[src/rtl/axi_lite_regfile.sv]
// AXI4-Lite slave: NUM_REGS read/write registers followed by one read-only status word.
// Register 0 bit 0 acts as a start strobe: writing 1 pulses start_pulse and the bit never stores.
module axi_lite_regfile #(
    parameter int DATA_W   = 32,
    parameter int ADDR_W   = 6,
    parameter int NUM_REGS = 10
) (
    input  logic                         clk,
    input  logic                         rst_n,
    input  logic [ADDR_W-1:0]            s_axi_awaddr,
    input  logic                         s_axi_awvalid,
    output logic                         s_axi_awready,
    input  logic [DATA_W-1:0]            s_axi_wdata,
    input  logic [DATA_W/8-1:0]          s_axi_wstrb,
    input  logic                         s_axi_wvalid,
    output logic                         s_axi_wready,
    output logic [1:0]                   s_axi_bresp,
    output logic                         s_axi_bvalid,
    input  logic                         s_axi_bready,
    input  logic [ADDR_W-1:0]            s_axi_araddr,
    input  logic                         s_axi_arvalid,
    output logic                         s_axi_arready,
    output logic [DATA_W-1:0]            s_axi_rdata,
    output logic [1:0]                   s_axi_rresp,
    output logic                         s_axi_rvalid,
    input  logic                         s_axi_rready,
    output logic [NUM_REGS*DATA_W-1:0]   reg_q,
    output logic                         start_pulse,
    input  logic [DATA_W-1:0]            status_in
);
    localparam int               STRB_W      = DATA_W / 8;
    localparam int               IDX_W       = ADDR_W - 2;
    localparam logic [1:0]       RESP_OKAY   = 2'b00;
    localparam logic [1:0]       RESP_SLVERR = 2'b10;
    localparam logic [IDX_W-1:0] STATUS_IDX  = IDX_W'(NUM_REGS);

    logic [DATA_W-1:0] r_regs [NUM_REGS];
    logic              r_aw_held;
    logic [IDX_W-1:0]  r_aw_idx;
    logic              r_w_held;
    logic [DATA_W-1:0] r_w_data;
    logic [STRB_W-1:0] r_w_strb;
    logic              r_bvalid;
    logic [1:0]        r_bresp;
    logic              r_start;
    logic              r_rvalid;
    logic [DATA_W-1:0] r_rdata;
    logic [1:0]        r_rresp;

    logic              w_aw_hs;
    logic              w_w_hs;
    logic              w_ar_hs;
    logic              w_commit;
    logic              w_wr_valid;
    logic [IDX_W-1:0]  w_ar_idx;
    logic [DATA_W-1:0] w_rd_data;
    logic              w_rd_err;
    logic              w_unused;

    assign s_axi_awready = !r_aw_held && !r_bvalid;
    assign s_axi_wready  = !r_w_held && !r_bvalid;
    assign s_axi_arready = !r_rvalid;
    assign s_axi_bvalid  = r_bvalid;
    assign s_axi_bresp   = r_bresp;
    assign s_axi_rvalid  = r_rvalid;
    assign s_axi_rdata   = r_rdata;
    assign s_axi_rresp   = r_rresp;
    assign start_pulse   = r_start;

    assign w_aw_hs    = s_axi_awvalid && s_axi_awready;
    assign w_w_hs     = s_axi_wvalid && s_axi_wready;
    assign w_ar_hs    = s_axi_arvalid && s_axi_arready;
    assign w_commit   = r_aw_held && r_w_held && !r_bvalid;
    assign w_wr_valid = r_aw_idx < STATUS_IDX;
    assign w_ar_idx   = s_axi_araddr[ADDR_W-1:2];
    assign w_unused   = ^{s_axi_awaddr[1:0], s_axi_araddr[1:0]};

    for (genvar g = 0; g < NUM_REGS; g++) begin : g_reg_q
        assign reg_q[g*DATA_W +: DATA_W] = r_regs[g];
    end

    // Write path: AW and W park independently; the commit consumes both together.
    always_ff @(posedge clk) begin
        if (!rst_n) begin
            // NOTE: the register array is software-visible state, so it is reset like any other flop.
            for (int i = 0; i < NUM_REGS; i++) r_regs[i] <= '0;
            r_aw_held <= 1'b0;
            r_aw_idx  <= '0;
            r_w_held  <= 1'b0;
            r_w_data  <= '0;
            r_w_strb  <= '0;
            r_bvalid  <= 1'b0;
            r_bresp   <= RESP_OKAY;
            r_start   <= 1'b0;
        end else begin
            r_start <= 1'b0;
            if (w_aw_hs) begin
                r_aw_held <= 1'b1;
                r_aw_idx  <= s_axi_awaddr[ADDR_W-1:2];
            end
            if (w_w_hs) begin
                r_w_held <= 1'b1;
                r_w_data <= s_axi_wdata;
                r_w_strb <= s_axi_wstrb;
            end
            if (w_commit) begin
                r_aw_held <= 1'b0;
                r_w_held  <= 1'b0;
                r_bvalid  <= 1'b1;
                r_bresp   <= w_wr_valid ? RESP_OKAY : RESP_SLVERR;
                if (w_wr_valid) begin
                    for (int i = 0; i < NUM_REGS; i++) begin
                        if (r_aw_idx == IDX_W'(i)) begin
                            for (int b = 0; b < STRB_W; b++) begin
                                if (r_w_strb[b]) r_regs[i][b*8 +: 8] <= r_w_data[b*8 +: 8];
                            end
                        end
                    end
                    r_start <= (r_aw_idx == '0) && r_w_strb[0] && r_w_data[0];
                end
            end else if (r_bvalid && s_axi_bready) begin
                r_bvalid <= 1'b0;
            end
            r_regs[0][0] <= 1'b0;
        end
    end

    always_comb begin
        w_rd_data = '0;
        w_rd_err  = 1'b0;
        if (w_ar_idx == STATUS_IDX) begin
            w_rd_data = status_in;
        end else if (w_ar_idx > STATUS_IDX) begin
            w_rd_err = 1'b1;
        end else begin
            for (int i = 0; i < NUM_REGS; i++) begin
                if (w_ar_idx == IDX_W'(i)) w_rd_data = r_regs[i];
            end
        end
    end

    // NOTE: non-blocking updates let a read at the commit edge see the pre-write register value.
    always_ff @(posedge clk) begin
        if (!rst_n) begin
            r_rvalid <= 1'b0;
            r_rdata  <= '0;
            r_rresp  <= RESP_OKAY;
        end else if (w_ar_hs) begin
            r_rvalid <= 1'b1;
            r_rdata  <= w_rd_data;
            r_rresp  <= w_rd_err ? RESP_SLVERR : RESP_OKAY;
        end else if (r_rvalid && s_axi_rready) begin
            r_rvalid <= 1'b0;
        end
    end
endmodule

[config.mk]
export PLATFORM = ihp-sg13g2
export DESIGN_NAME = axi_lite_regfile
export DESIGN_NICKNAME = d
export VERILOG_FILES = /design/src/rtl/axi_lite_regfile.sv
export SDC_FILE = /design/constraint.sdc
export NUM_CORES = 1
export LEC_CHECK = 0
export ABC_AREA = 0
export BUFFER_PORTS_ARGS = -buffer_cell sg13g2_buf_2
export CORE_ASPECT_RATIO = 1.1
export CORE_UTILIZATION = 56
export DETAILED_ROUTE_END_ITERATION = 6
export GPL_TIMING_DRIVEN = 0
export PLACE_DENSITY = 0.79
export SLEW_MARGIN = 20
export SYNTH_ARGS = -nofsm -noshare
export SYNTH_HDL_FRONTEND = slang
export SYNTH_SLANG_ARGS = --single-unit
[constraint.sdc]
create_clock -name clk -period 1.3 [get_ports clk]
set_clock_uncertainty 0.05 [all_clocks]
set_input_delay 0.26 -clock clk [delete_from_list [all_inputs] [get_ports clk]]
set_output_delay 0.26 -clock clk [all_outputs]
set_load 0.02 [all_outputs]
==> flow_summary.yaml, run 1 <==
setup_path:
  crit_start: "r_w_held$_SDFFE_PP0P_"
  worstPathCellList: "nor2b_2 -> buf_8 -> nand3_1 -> buf_4 -> buf_8 -> nor2_2 -> buf_8 -> buf_16 -> buf_16 -> nand2_2 -> o21ai_1"
  max_stage_delay_ps: 190
  cp_slowest_cell: "dfrbpq_2"
  crit_path_start_kind: "flip-flop"
  crit_fanout: 8
  regToRegSetupSlack_ps: -150
  cp-end-kind: "flip-flop"
  arrival_ps: 1600
  crit_type: "flip-flop to flip-flop"
  cpMostUsedCell: "buf_8"
  r2r-start: "r_w_held$_SDFFE_PP0P_"
  worstPathRequired_ps: 1440
sta:
  setup_slack_ps: -154
  slew_headroom_pct: 83.8
  period_share_pct: 112
  drv_fanout: 0
  rsz0062_at_grt: "yes"
  fmax_mhz: 688
  final_hold_viol_count: 0
  drv_slew: 0
  max_slew.worst_pin.slew_ps: 406
  setup_viol: 287
  final.min_clock_period_ps: 1450
clock_tree:
  clk_pin_slew_ps: 30
  clock_latency_ps: 360
  hold_buffers: 0
  htreeDepth: 3
  clockBufferDepth: 3
  cts_root_buf: "buf_8"
  cts-buffers-inserted: 59
  cts_tree: "done"
  clkSinkCount: 398
final_layout:
  utilization_pct: 82.0
  syn_to_final_growth_pct: 44.1
  final_cells: 3588
  fill_cells: 2370
  nets: 3670
  drive_gt1_share_pct: 31.9
  n_antenna_cell: 0
power:
  peakVddDrop_uv: 15200
  clock_power_share_pct: 35.4
  power_switching_uw: 5470
  leakagePower_uw: 1.37
  p_sw_share_pct: 18.4
  p_int_uw: 24300
  power.share.combinational_pct: 7.9
  power_density_nw_per_um2: 533
  p_seq_share_pct: 56.7
  finalPower_uw: 29800
min_path:
  min_path_type: "input port to flip-flop"
  hold_start: "s_axi_wdata[20]"
floorplanning:
  die_x_um: 286
  ioPinCount: 449
  dieArea_um2: 89000
  rows: 72
  die_h_um: 311
  core_area_um2: 68200
  initial_utilization_pct: 56.9
  tap_cells: 0
synthesis:
  yosysWarningCount: 1
  yosysUniqueCellTypes: 38
  yosysTopAreaCellShare_pct: 50.3
  avgSynthCellArea_um2: 16.4
  synth_flop_cell: "dfrbpq_1"
  ys_seq_area_share_pct: 50.3
  syn_inst: 2362
  synth_top_area_cell: "dfrbpq_1"
  synth_seq_cells: 398
  synthTopCellsByArea: "dfrbpq_1 50%, nand2_1 12%, o21ai_1 9.0%, buf_8 5.7%, nand3_1 3.3%"
  syn_area_um2: 38800
drt:
  wl_mm: 161
  firstDrtPassIters: 6
  drc: 0
  via_count: 24800
  detail-route-antenna-nets: 0
  drtIter0Drc: 3488
  wl_per_cell_um: 44.7
  viasPerCell: 6.91
grt:
  grt_max_degree: 11
  grt_antenna_before_repair: 0
  grt_usage_pct: 21.5
  grt_pass1_vias: 21900
  grt_pass1_wl_mm: 204
  grt_overflow: 0
job:
  cap_violations: 0
placement:
  finalWeightedCongestion: 0.584
  dpl.hpwl_mm: 118
  dpl.cell_count: 3379
  numPortBuffers: 435
outcome:
  violations: "negative setup slack"
  status: "finished with violations"
==> repair_timing <==
item / in CTS / in global routing
setup buffers: 93 / 66
resized for setup: 423 / 314
setup endpoints to repair: 363 / 359
pin swaps: 84 / 142
==> layer usage <==
layer | global-route usage, % | routed length (µm)
Metal2 | 46.2 | 62100
Metal3 | 33.2 | 65400
Metal4 | 7.74 | 29300
Metal5 | 0.749 | 3770
==> registers in the layout, summed over array words and instances, names as in the netlist <==
register,count
r_aw_idx,4
r_w_data,32
s_axi_bvalid,1
start_pulse,1
s_axi_rresp,1
r_aw_held,1
s_axi_rdata,32
s_axi_rvalid,1
s_axi_bresp,1
r_regs,319
r_w_held,1
r_w_strb,4
==> path summary, 6_finish.rpt <==
path	to	cells past startpoint
max	r_regs[9][31]$_SDFFCE_PN0P_	11
max reg2reg	r_regs[9][31]$_SDFFCE_PN0P_	11
min reg2reg	r_w_data[20]$_SDFFE_PN0P_	2
min	r_w_data[20]$_SDFFE_PN0P_	3
==> worst max-delay path, delay by kind of cell (launching register included) <==
family                 cells  cell delay, ps
and+or+nand+nor            4             410
AOI/OAI and AO/OA          1              90
buffers and inverters      6             560
DFF                        1             190
==> stage by stage <==
stage	TNS [ps]	worst slack [ps]	area [µm²]	hold slack (ps)
detailed placement	-175310	-1380	47000	240
finish	-13930	-154	55900	32.6
global placement	-18430	-228	45600	235
floorplan	0	86.1	41700	226
global route	-32940	-189	55900	-1.44
CTS	-4800	-106	53300	6.64
==> Yosys cell counts (2+ instances only) <==
cell type / n
nor3_2: 3
nor2b_1: 29
nor2_2: 34
or2_1: 4
nand2b_1: 28
nor2_1: 45
and2_2: 2
nand3b_1: 4
mux4_1: 5
buf_2: 35
inv_4: 2
and4_1: 7
and3_1: 7
buf_4: 35
and2_1: 22
a21o_1: 7
nor4_1: 6
nor2b_2: 3
dfrbpq_1: 398
buf_1: 90
inv_1: 44
a21oi_1: 115
nand2_1: 649
o21ai_1: 383
buf_8: 93
mux2_1: 42
nand3_1: 141
nand2_2: 5
nor3_1: 7
a22oi_1: 81
nand4_1: 2
a221oi_1: 14
buf_16: 15
==> power groups by stage <==
stage,Clock (µW),Combinational (µW),Sequential (µW)
final,10500,2350,16900
after global routing,10800,2410,16900
after CTS,10300,2080,16900
after detailed placement,0,1900,17000
after global placement,0,1690,17000
after floorplan,0,973,17000
==> cells by family (layout without fill, tap and decap cells) <==
group / after synthesis / in the layout / synth area share (%)
AOI/OAI and AO/OA: 600 / 600 / 14.7
other: 2 / 401 / 0.0374
buffers and inverters: 315 / 1142 / 11.9
DFF: 398 / 398 / 50.3
muxes: 47 / 47 / 2.46
and+or+nand+nor: 1000 / 1000 / 20.7
==> layout make-up <==
cell class	count	area, µm²	area share, %
flip-flops and latches	398	19500	34.9
plain buffers	254	4720	8.44
clock inverters	1	7.26	0.0130
repair buffers	775	10300	18.5
clock buffers	65	2750	4.92
multi-input cells	1647	15400	27.6
inverters	47	276	0.493
tie cells	401	2910	5.21
==> cells in the final DEF (no fill, tap or decap), types with 3 or more instances in the layout <==
master / instances
dfrbpq_2: 6
nor2_2: 44
buf_16: 155
nand3_1: 141
nor3_2: 3
a22oi_1: 81
inv_1: 44
nor2_1: 35
nand2_1: 466
nor2b_2: 4
mux2_1: 41
and3_1: 7
nand3b_1: 4
a221oi_1: 14
or2_1: 4
nand2b_1: 26
a21o_1: 7
and4_1: 7
nand2_2: 188
dfrbpq_1: 392
buf_1: 205
mux4_1: 5
tiehi: 398
a21oi_1: 115
tielo: 3
nor4_1: 4
and2_1: 22
nand2b_2: 3
buf_4: 61
nor2b_1: 28
buf_2: 516
o21ai_1: 383
buf_8: 157
nor3_1: 7
Note: power is estimated with default switching activity, not from simulation.
==> run 2, diff against run 1 <==
--- a/config.mk
+++ b/config.mk
@@ -8,11 +8,13 @@
 export ABC_AREA = 0
 export BUFFER_PORTS_ARGS = -buffer_cell sg13g2_buf_2
 export CORE_ASPECT_RATIO = 1.1
-export CORE_UTILIZATION = 56
+export CORE_UTILIZATION = 57
+export CTS_BUF_LIST = sg13g2_buf_4
 export DETAILED_ROUTE_END_ITERATION = 6
 export GPL_TIMING_DRIVEN = 0
-export PLACE_DENSITY = 0.79
+export PLACE_DENSITY = 0.8
 export SLEW_MARGIN = 20
 export SYNTH_ARGS = -nofsm -noshare
 export SYNTH_HDL_FRONTEND = slang
 export SYNTH_SLANG_ARGS = --single-unit
+export TNS_END_PERCENT = 1
==> run 2 against run 1 <==
The flow finishes with violations (max-fanout violations, negative setup slack). First-iteration DRC count decreased by 9.4%. Die area decreased by 1.5%. Sequential share of layout area increased by 2.3 points. Count of clock-buffer cells in the layout up 32. Non-clock buffer count fell by 65. Maximum frequency shrank 0.11%. Design area down 6.1%. Cell count unchanged. Critical path type unchanged.
==> flow_summary.yaml, run 2 (same netlist as run 1, synthesis figures left out) <==
setup_path:
  r2r-start: "r_w_held$_SDFFE_PP0P_"
  crit_fanout: 8
  cp_slowest_cell: "dfrbpq_2"
  cp-end-kind: "flip-flop"
  timing.rr.end: "r_regs[0][17]$_SDFFCE_PN0P_"
  worstPathRequired_ps: 1580
  worstPathCellList: "nor2b_2 -> buf_8 -> buf_1 -> nand3_1 -> buf_8 -> buf_16 -> nand2b_1 -> buf_4 -> buf_16 -> buf_4 -> o21ai_1"
  regToRegSetupSlack_ps: -160
  arrival_ps: 1740
  r2r_cells: 11
  crit_type: "flip-flop to flip-flop"
  crit_path_start_kind: "flip-flop"
  max_stage_delay_ps: 200
min_path:
  holdPathStages: 5
  min_path_type: "input port to flip-flop"
  hold_start: "status_in[21]"
  whs_endpoint: "s_axi_rdata[21]$_SDFFE_PN0P_"
drt:
  wl_mm: 150
  via_count: 23500
  drc: 0
  drtIter0Drc: 3161
  firstDrtPassIters: 5
  detail-route-antenna-nets: 0
  wl_per_cell_um: 41.7
  viasPerCell: 6.55
power:
  p_seq_share_pct: 66.7
  p_sw_share_pct: 19.4
  finalPower_uw: 25200
  power_density_nw_per_um2: 480
  clock_power_share_pct: 24.3
  peakVddDrop_uv: 23800
  power_switching_uw: 4880
  p_int_uw: 20300
  power.share.combinational_pct: 9.0
  leakagePower_uw: 1.39
clock_tree:
  clock_latency_ps: 480
  clkSinkCount: 398
  htreeDepth: 4
  clk_pin_slew_ps: 50
  cts_root_buf: "buf_4"
  cts_tree: "done"
  cts-buffers-inserted: 85
  clockBufferDepth: 3
final_layout:
  nets: 3631
  top_register: "r_regs"
  largest_register_ffs: 319
  drive_gt1_share_pct: 27.4
  n_antenna_cell: 0
  syn_to_final_growth_pct: 35.2
  final_cells: 3588
  utilization_pct: 77.7
  final_cell_mix: "578 x nand2_1, 500 x buf_2, 398 x tiehi"
  layout_commonest_cell: "nand2_1"
sta:
  final.min_clock_period_ps: 1460
  max_slew.worst_pin.slew_ps: 409
  drv_slew: 0
  drv_fanout: 1
  setup_viol: 204
  hold_ws_ps: 88.5
  period_share_pct: 112
  fmax_mhz: 687
  slew_headroom_pct: 83.7
  rsz0062_at_grt: "yes"
  setup_slack_ps: -156
  final_hold_viol_count: 0
placement:
  dpl.cell_count: 3379
  place_ws_ps: -1410
  finalWeightedCongestion: 0.589
  numPortBuffers: 435
  dpl.hpwl_mm: 118
floorplanning:
  ioPinCount: 449
  dieArea_um2: 87600
  die_x_um: 284
  tap_cells: 0
  rows: 72
  core_area_um2: 67500
  initial_utilization_pct: 57.4
  die_h_um: 309
grt:
  grt_usage_pct: 21.7
  grt_pass1_vias: 21700
  grt_antenna_before_repair: 0
  grt_overflow: 0
  grt_pass1_wl_mm: 201
  grt_max_degree: 17
outcome:
  violations: "max-fanout violations, negative setup slack"
  status: "finished with violations"
job:
  cap_violations: 0
## run 2: cell types whose count changed in the layout (fill, tap and decap cells not counted), moves of 20 or more
cell	change
inv_1	+20
nand2_1	+112
dlygate4sd3_1	+51
nand2_2	-112
buf_8	-64
buf_16	-80
buf_1	-21
buf_4	+96
## run 2: stage by stage
stage	instance area, µm²	setup TNS, ps
final	52500	-11770
after global routing	52500	-25370
after floorplan	41700	0
after detailed placement	47000	-181240
after CTS	51500	-9830
after global placement	45600	-21670
## run 2: worst max path at each step
stage / endpoint / from / slack (ps)
6_report: r_regs[0][17]$_SDFFCE_PN0P_ / r_w_held$_SDFFE_PP0P_ / -160
5_1_grt: r_regs[0][12]$_SDFFCE_PN0P_ / s_axi_bvalid$_SDFFE_PN0P_ / -240
4_1_cts: r_regs[0][12]$_SDFFCE_PN0P_ / r_w_held$_SDFFE_PP0P_ / -160
3_5_place_dp: s_axi_rdata[17]$_SDFFE_PN0P_ / s_axi_araddr[4] / -1410
3_3_place_gp: r_regs[8][22]$_SDFFCE_PN0P_ / rst_n / -250
2_1_floorplan: s_axi_rdata[29]$_SDFFE_PN0P_ / s_axi_araddr[4] / 90
## run 2: cell type report
| cell class | count | area (µm²) |
|---|---|---|
| Tie cell | 401 | 2910 |
| Sequential cell | 398 | 19500 |
| Multi-Input combinational cell | 1647 | 15000 |
| Clock inverter | 34 | 214 |
| Inverter | 47 | 269 |
| Buffer | 264 | 4860 |
| Timing Repair Buffer | 700 | 8330 |
| Clock buffer | 97 | 1410 |
| Fill cell | 2749 | 15100 |
## run 2: per-layer routing
metal | vias to the layer above | GRT usage (%) | wire length [µm]
Metal1 | 10300 | - | -
Metal2 | 10800 | 47.9 | 59000
Metal3 | 2261 | 32.9 | 62700
Metal4 | 227 | 7.53 | 24900
Metal5 | - | 0.802 | 3000
## run 2: timing repair
| item | CTS | global route |
|---|---|---|
| pin swaps | 83 | 68 |
| setup endpoints to repair | 368 | 334 |
| hold buffers | 50 | 2 |
| cloned | 0 | 0 |
| resized for setup | 286 | 115 |
| endpoints found under the hold margin | 44 | 2 |
| setup buffers | 21 | 7 |
## run 2: worst max-delay path, delay by kind of cell (launching register included)
kind	cells	cell delay (ps)
AO/OA/AOI/OAI	1	110
buffers and inverters	7	650
AND/OR/NAND/NOR	3	310
flip-flops	1	200
## run 2: power groups by stage
stage | combinational (µW) | sequential [µW] | clock (µW)
after CTS | 2080 | 16800 | 5910
final | 2260 | 16800 | 6120
after floorplan | 973 | 17000 | 0
after global placement | 1690 | 17000 | 0
after global routing | 2330 | 16800 | 6460
after detailed placement | 1900 | 17000 | 0
==> run 3, diff against run 2 <==
--- a/config.mk
+++ b/config.mk
@@ -5,14 +5,15 @@
 export SDC_FILE = /design/constraint.sdc
 export NUM_CORES = 1
 export LEC_CHECK = 0
-export ABC_AREA = 0
+export ABC_AREA = 1
 export BUFFER_PORTS_ARGS = -buffer_cell sg13g2_buf_2
 export CORE_ASPECT_RATIO = 1.1
-export CORE_UTILIZATION = 57
+export CORE_MARGIN = 22
+export CORE_UTILIZATION = 58
 export CTS_BUF_LIST = sg13g2_buf_4
 export DETAILED_ROUTE_END_ITERATION = 6
 export GPL_TIMING_DRIVEN = 0
-export PLACE_DENSITY = 0.8
+export PLACE_DENSITY = 0.81
 export SLEW_MARGIN = 20
 export SYNTH_ARGS = -nofsm -noshare
 export SYNTH_HDL_FRONTEND = slang
==> run 3 against run 2 <==
The run still ends with max-fanout violations, negative setup slack unresolved. First-iteration DRC count shrank 26%. Combinational power grew 15%. Count of clock-buffer cells in the layout is the same. Register-to-register slack lost 40 ps. Routed wire length shrank 1.0%. Worst hold slack lost 5.8 ps. Largest cell class unchanged. Largest power group unchanged.
==> flow_summary.yaml, run 3 <==
outcome:
  status: "finished with violations"
  violations: "max-fanout violations, negative setup slack"
floorplanning:
  die_x_um: 297
  rows: 73
  core_area_um2: 69800
  dieArea_um2: 96000
  ioPinCount: 449
  die_h_um: 323
  tap_cells: 0
  initial_utilization_pct: 58.7
sta:
  slew_headroom_pct: 82.1
  final_hold_viol_count: 0
  fin_setup_tns_ps: -35730
  max_slew.worst_pin.slew_ps: 448
  final.min_clock_period_ps: 1490
  hold_ws_ps: 82.7
  drv_fanout: 1
  setup_slack_ps: -191
  period_share_pct: 115
  rsz0062_at_grt: "yes"
  drv_slew: 0
  setup_viol: 317
  fmax_mhz: 671
synthesis:
  avgSynthCellArea_um2: 15.8
  synth_seq_cells: 398
  synthTopCellsByArea: "dfrbpq_1 48%, nand2_2 17%, nand2_1 9.9%, nand3_1 6.9%, buf_8 5.8%"
  syn_area_um2: 41000
  synth.most_common_cell: "nand2_2"
  yosysTopAreaCellShare_pct: 47.6
  syn_inst: 2590
  synth_flop_cell: "dfrbpq_1"
  yosysWarningCount: 1
  yosysUniqueCellTypes: 27
  synth_common_cells: "644 x nand2_2, 559 x nand2_1, 398 x dfrbpq_1, 310 x nand3_1, 135 x nor2_1"
  ys_seq_area_share_pct: 47.6
  synth_top_area_cell: "dfrbpq_1"
drt:
  drtIter0Drc: 2324
  via_count: 22900
  viasPerCell: 6.03
  wl_per_cell_um: 38.9
  wl_mm: 148
  drc: 0
  firstDrtPassIters: 5
  detail-route-antenna-nets: 0
clock_tree:
  cts_tree: "done"
  clockBufferDepth: 3
  clk_pin_slew_ps: 50
  cts-buffers-inserted: 85
  clkSinkCount: 398
  clock_latency_ps: 480
  cts_root_buf: "buf_4"
  htreeDepth: 4
placement:
  finalWeightedCongestion: 0.588
  numPortBuffers: 438
  postPlaceCellArea_um2: 49100
  dpl.hpwl_mm: 119
setup_path:
  crit_path_start_kind: "flip-flop"
  cp-end-kind: "flip-flop"
  crit_fanout: 8
  crit_type: "flip-flop to flip-flop"
  max_stage_delay_ps: 200
  r2r-start: "s_axi_bvalid$_SDFFE_PN0P_"
  worstPathRequired_ps: 1600
  crit_start: "s_axi_bvalid$_SDFFE_PN0P_"
  cp_slowest_cell: "dfrbpq_2"
  arrival_ps: 1790
  worstPathCellList: "nand3b_1 -> buf_4 -> nor2_2 -> nand2_2 -> buf_8 -> buf_16 -> nor2b_2 -> buf_8 -> nor2_2 -> buf_8 -> nand2_2 -> nand2_2"
min_path:
  min_path_type: "input port to flip-flop"
  hold_start: "s_axi_wvalid"
power:
  leakagePower_uw: 1.46
  power_density_nw_per_um2: 475
  peakVddDrop_uv: 43500
grt:
  grt_antenna_before_repair: 0
  grt_pass1_vias: 21500
  grt_usage_pct: 19.7
  grt_overflow: 0
  grt_pass1_wl_mm: 200
  grt_max_degree: 17
final_layout:
  design_area_um2: 53700
  final_cell_mix: "654 x nand2_2, 549 x nand2_1, 528 x buf_2"
  largest_register_ffs: 319
  top_register: "r_regs"
  fill_cells: 3043
  layout_commonest_cell: "nand2_2"
  drive_gt1_share_pct: 42.1
  nets: 3854
  syn_to_final_growth_pct: 30.9
  n_antenna_cell: 0
  utilization_pct: 76.9
job:
  cap_violations: 0
[run 3: cell types whose count changed after synthesis, moves of 42 or more]
cell and change:
nand2_2 +639, o21ai_1 -307, nand3_1 +169, nand2_1 -90, nor2_1 +90, a22oi_1 -81, a21oi_1 -67, buf_1 -42
mux2_1 -42
[run 3: worst paths after layout]
check                           endpoint  cells after the start  slack (ps)
max          r_regs[1][10]$_SDFFCE_PN0P_                     12        -190
min            r_w_data[13]$_SDFFE_PN0P_                      5          80
max reg2reg  r_regs[1][10]$_SDFFCE_PN0P_                     12        -190
min reg2reg    r_w_data[25]$_SDFFE_PN0P_                      2         240
[run 3: report_power, final]
part           switching, µW  total (µW)  internal [µW]
Combinational           1730        2610            879
Clock                   3260        6070           2810
Sequential              83.4       16800          16700
[run 3: kinds of logic (layout without fill, tap and decap cells)]
group | count (synthesis) | count (layout) | share of synthesized area [%]
AO/OA/AOI/OAI | 124 | 124 | 2.74
buffers and inverters | 283 | 1101 | 9.61
flip-flops | 398 | 398 | 47.6
other | 2 | 401 | 0.0354
AND/OR/NAND/NOR | 1783 | 1783 | 40.0
[run 3: timing repair]
action                                  CTS  global route
hold endpoints to repair                 43             0
hold buffers                             46             0
pin swaps                                14            11
gates resized for setup                 253            56
endpoints found under the setup margin  390           383
setup buffers                            30            11
[run 3: final cells by class]
class                           instances  area (µm²)  share of cell area [%]
Inverter                               57         372                   0.693
Multi-Input combinational cell       1907       17600                    32.8
Tie cell                              401        2910                    5.42
Clock buffer                           97        1410                    2.62
Timing Repair Buffer                  700        8200                    15.3
Sequential cell                       398       19500                    36.4
Clock inverter                         30         176                   0.328
Buffer                                217        3470                    6.47
[run 3: stage by stage]
step | setup WS, ps | instances | total power [µW]
floorplan | 92.7 | 2989 | 18200
global placement | -229 | 3427 | 19100
detailed placement | -1340 | 3602 | 19300
CTS | -174 | 3796 | 25100
global route | -262 | 3807 | 25900
finish | -191 | 3807 | 25500
[run 3: critical path: cells and delay by family, from the launching register on]
family	cells	cell delay, ps
buffers and inverters	5	540
AND/OR/NAND/NOR	7	610
flip-flops	1	200
[run 3: metal layers]
| metal | global-route usage (%) | wire length (µm) | vias to the layer above |
|---|---|---|---|
| Metal1 | - | - | 10500 |
| Metal2 | 45.6 | 62900 | 10600 |
| Metal3 | 30.0 | 62600 | 1744 |
| Metal4 | 5.37 | 21100 | 142 |
| Metal5 | 0.199 | 1440 | - |
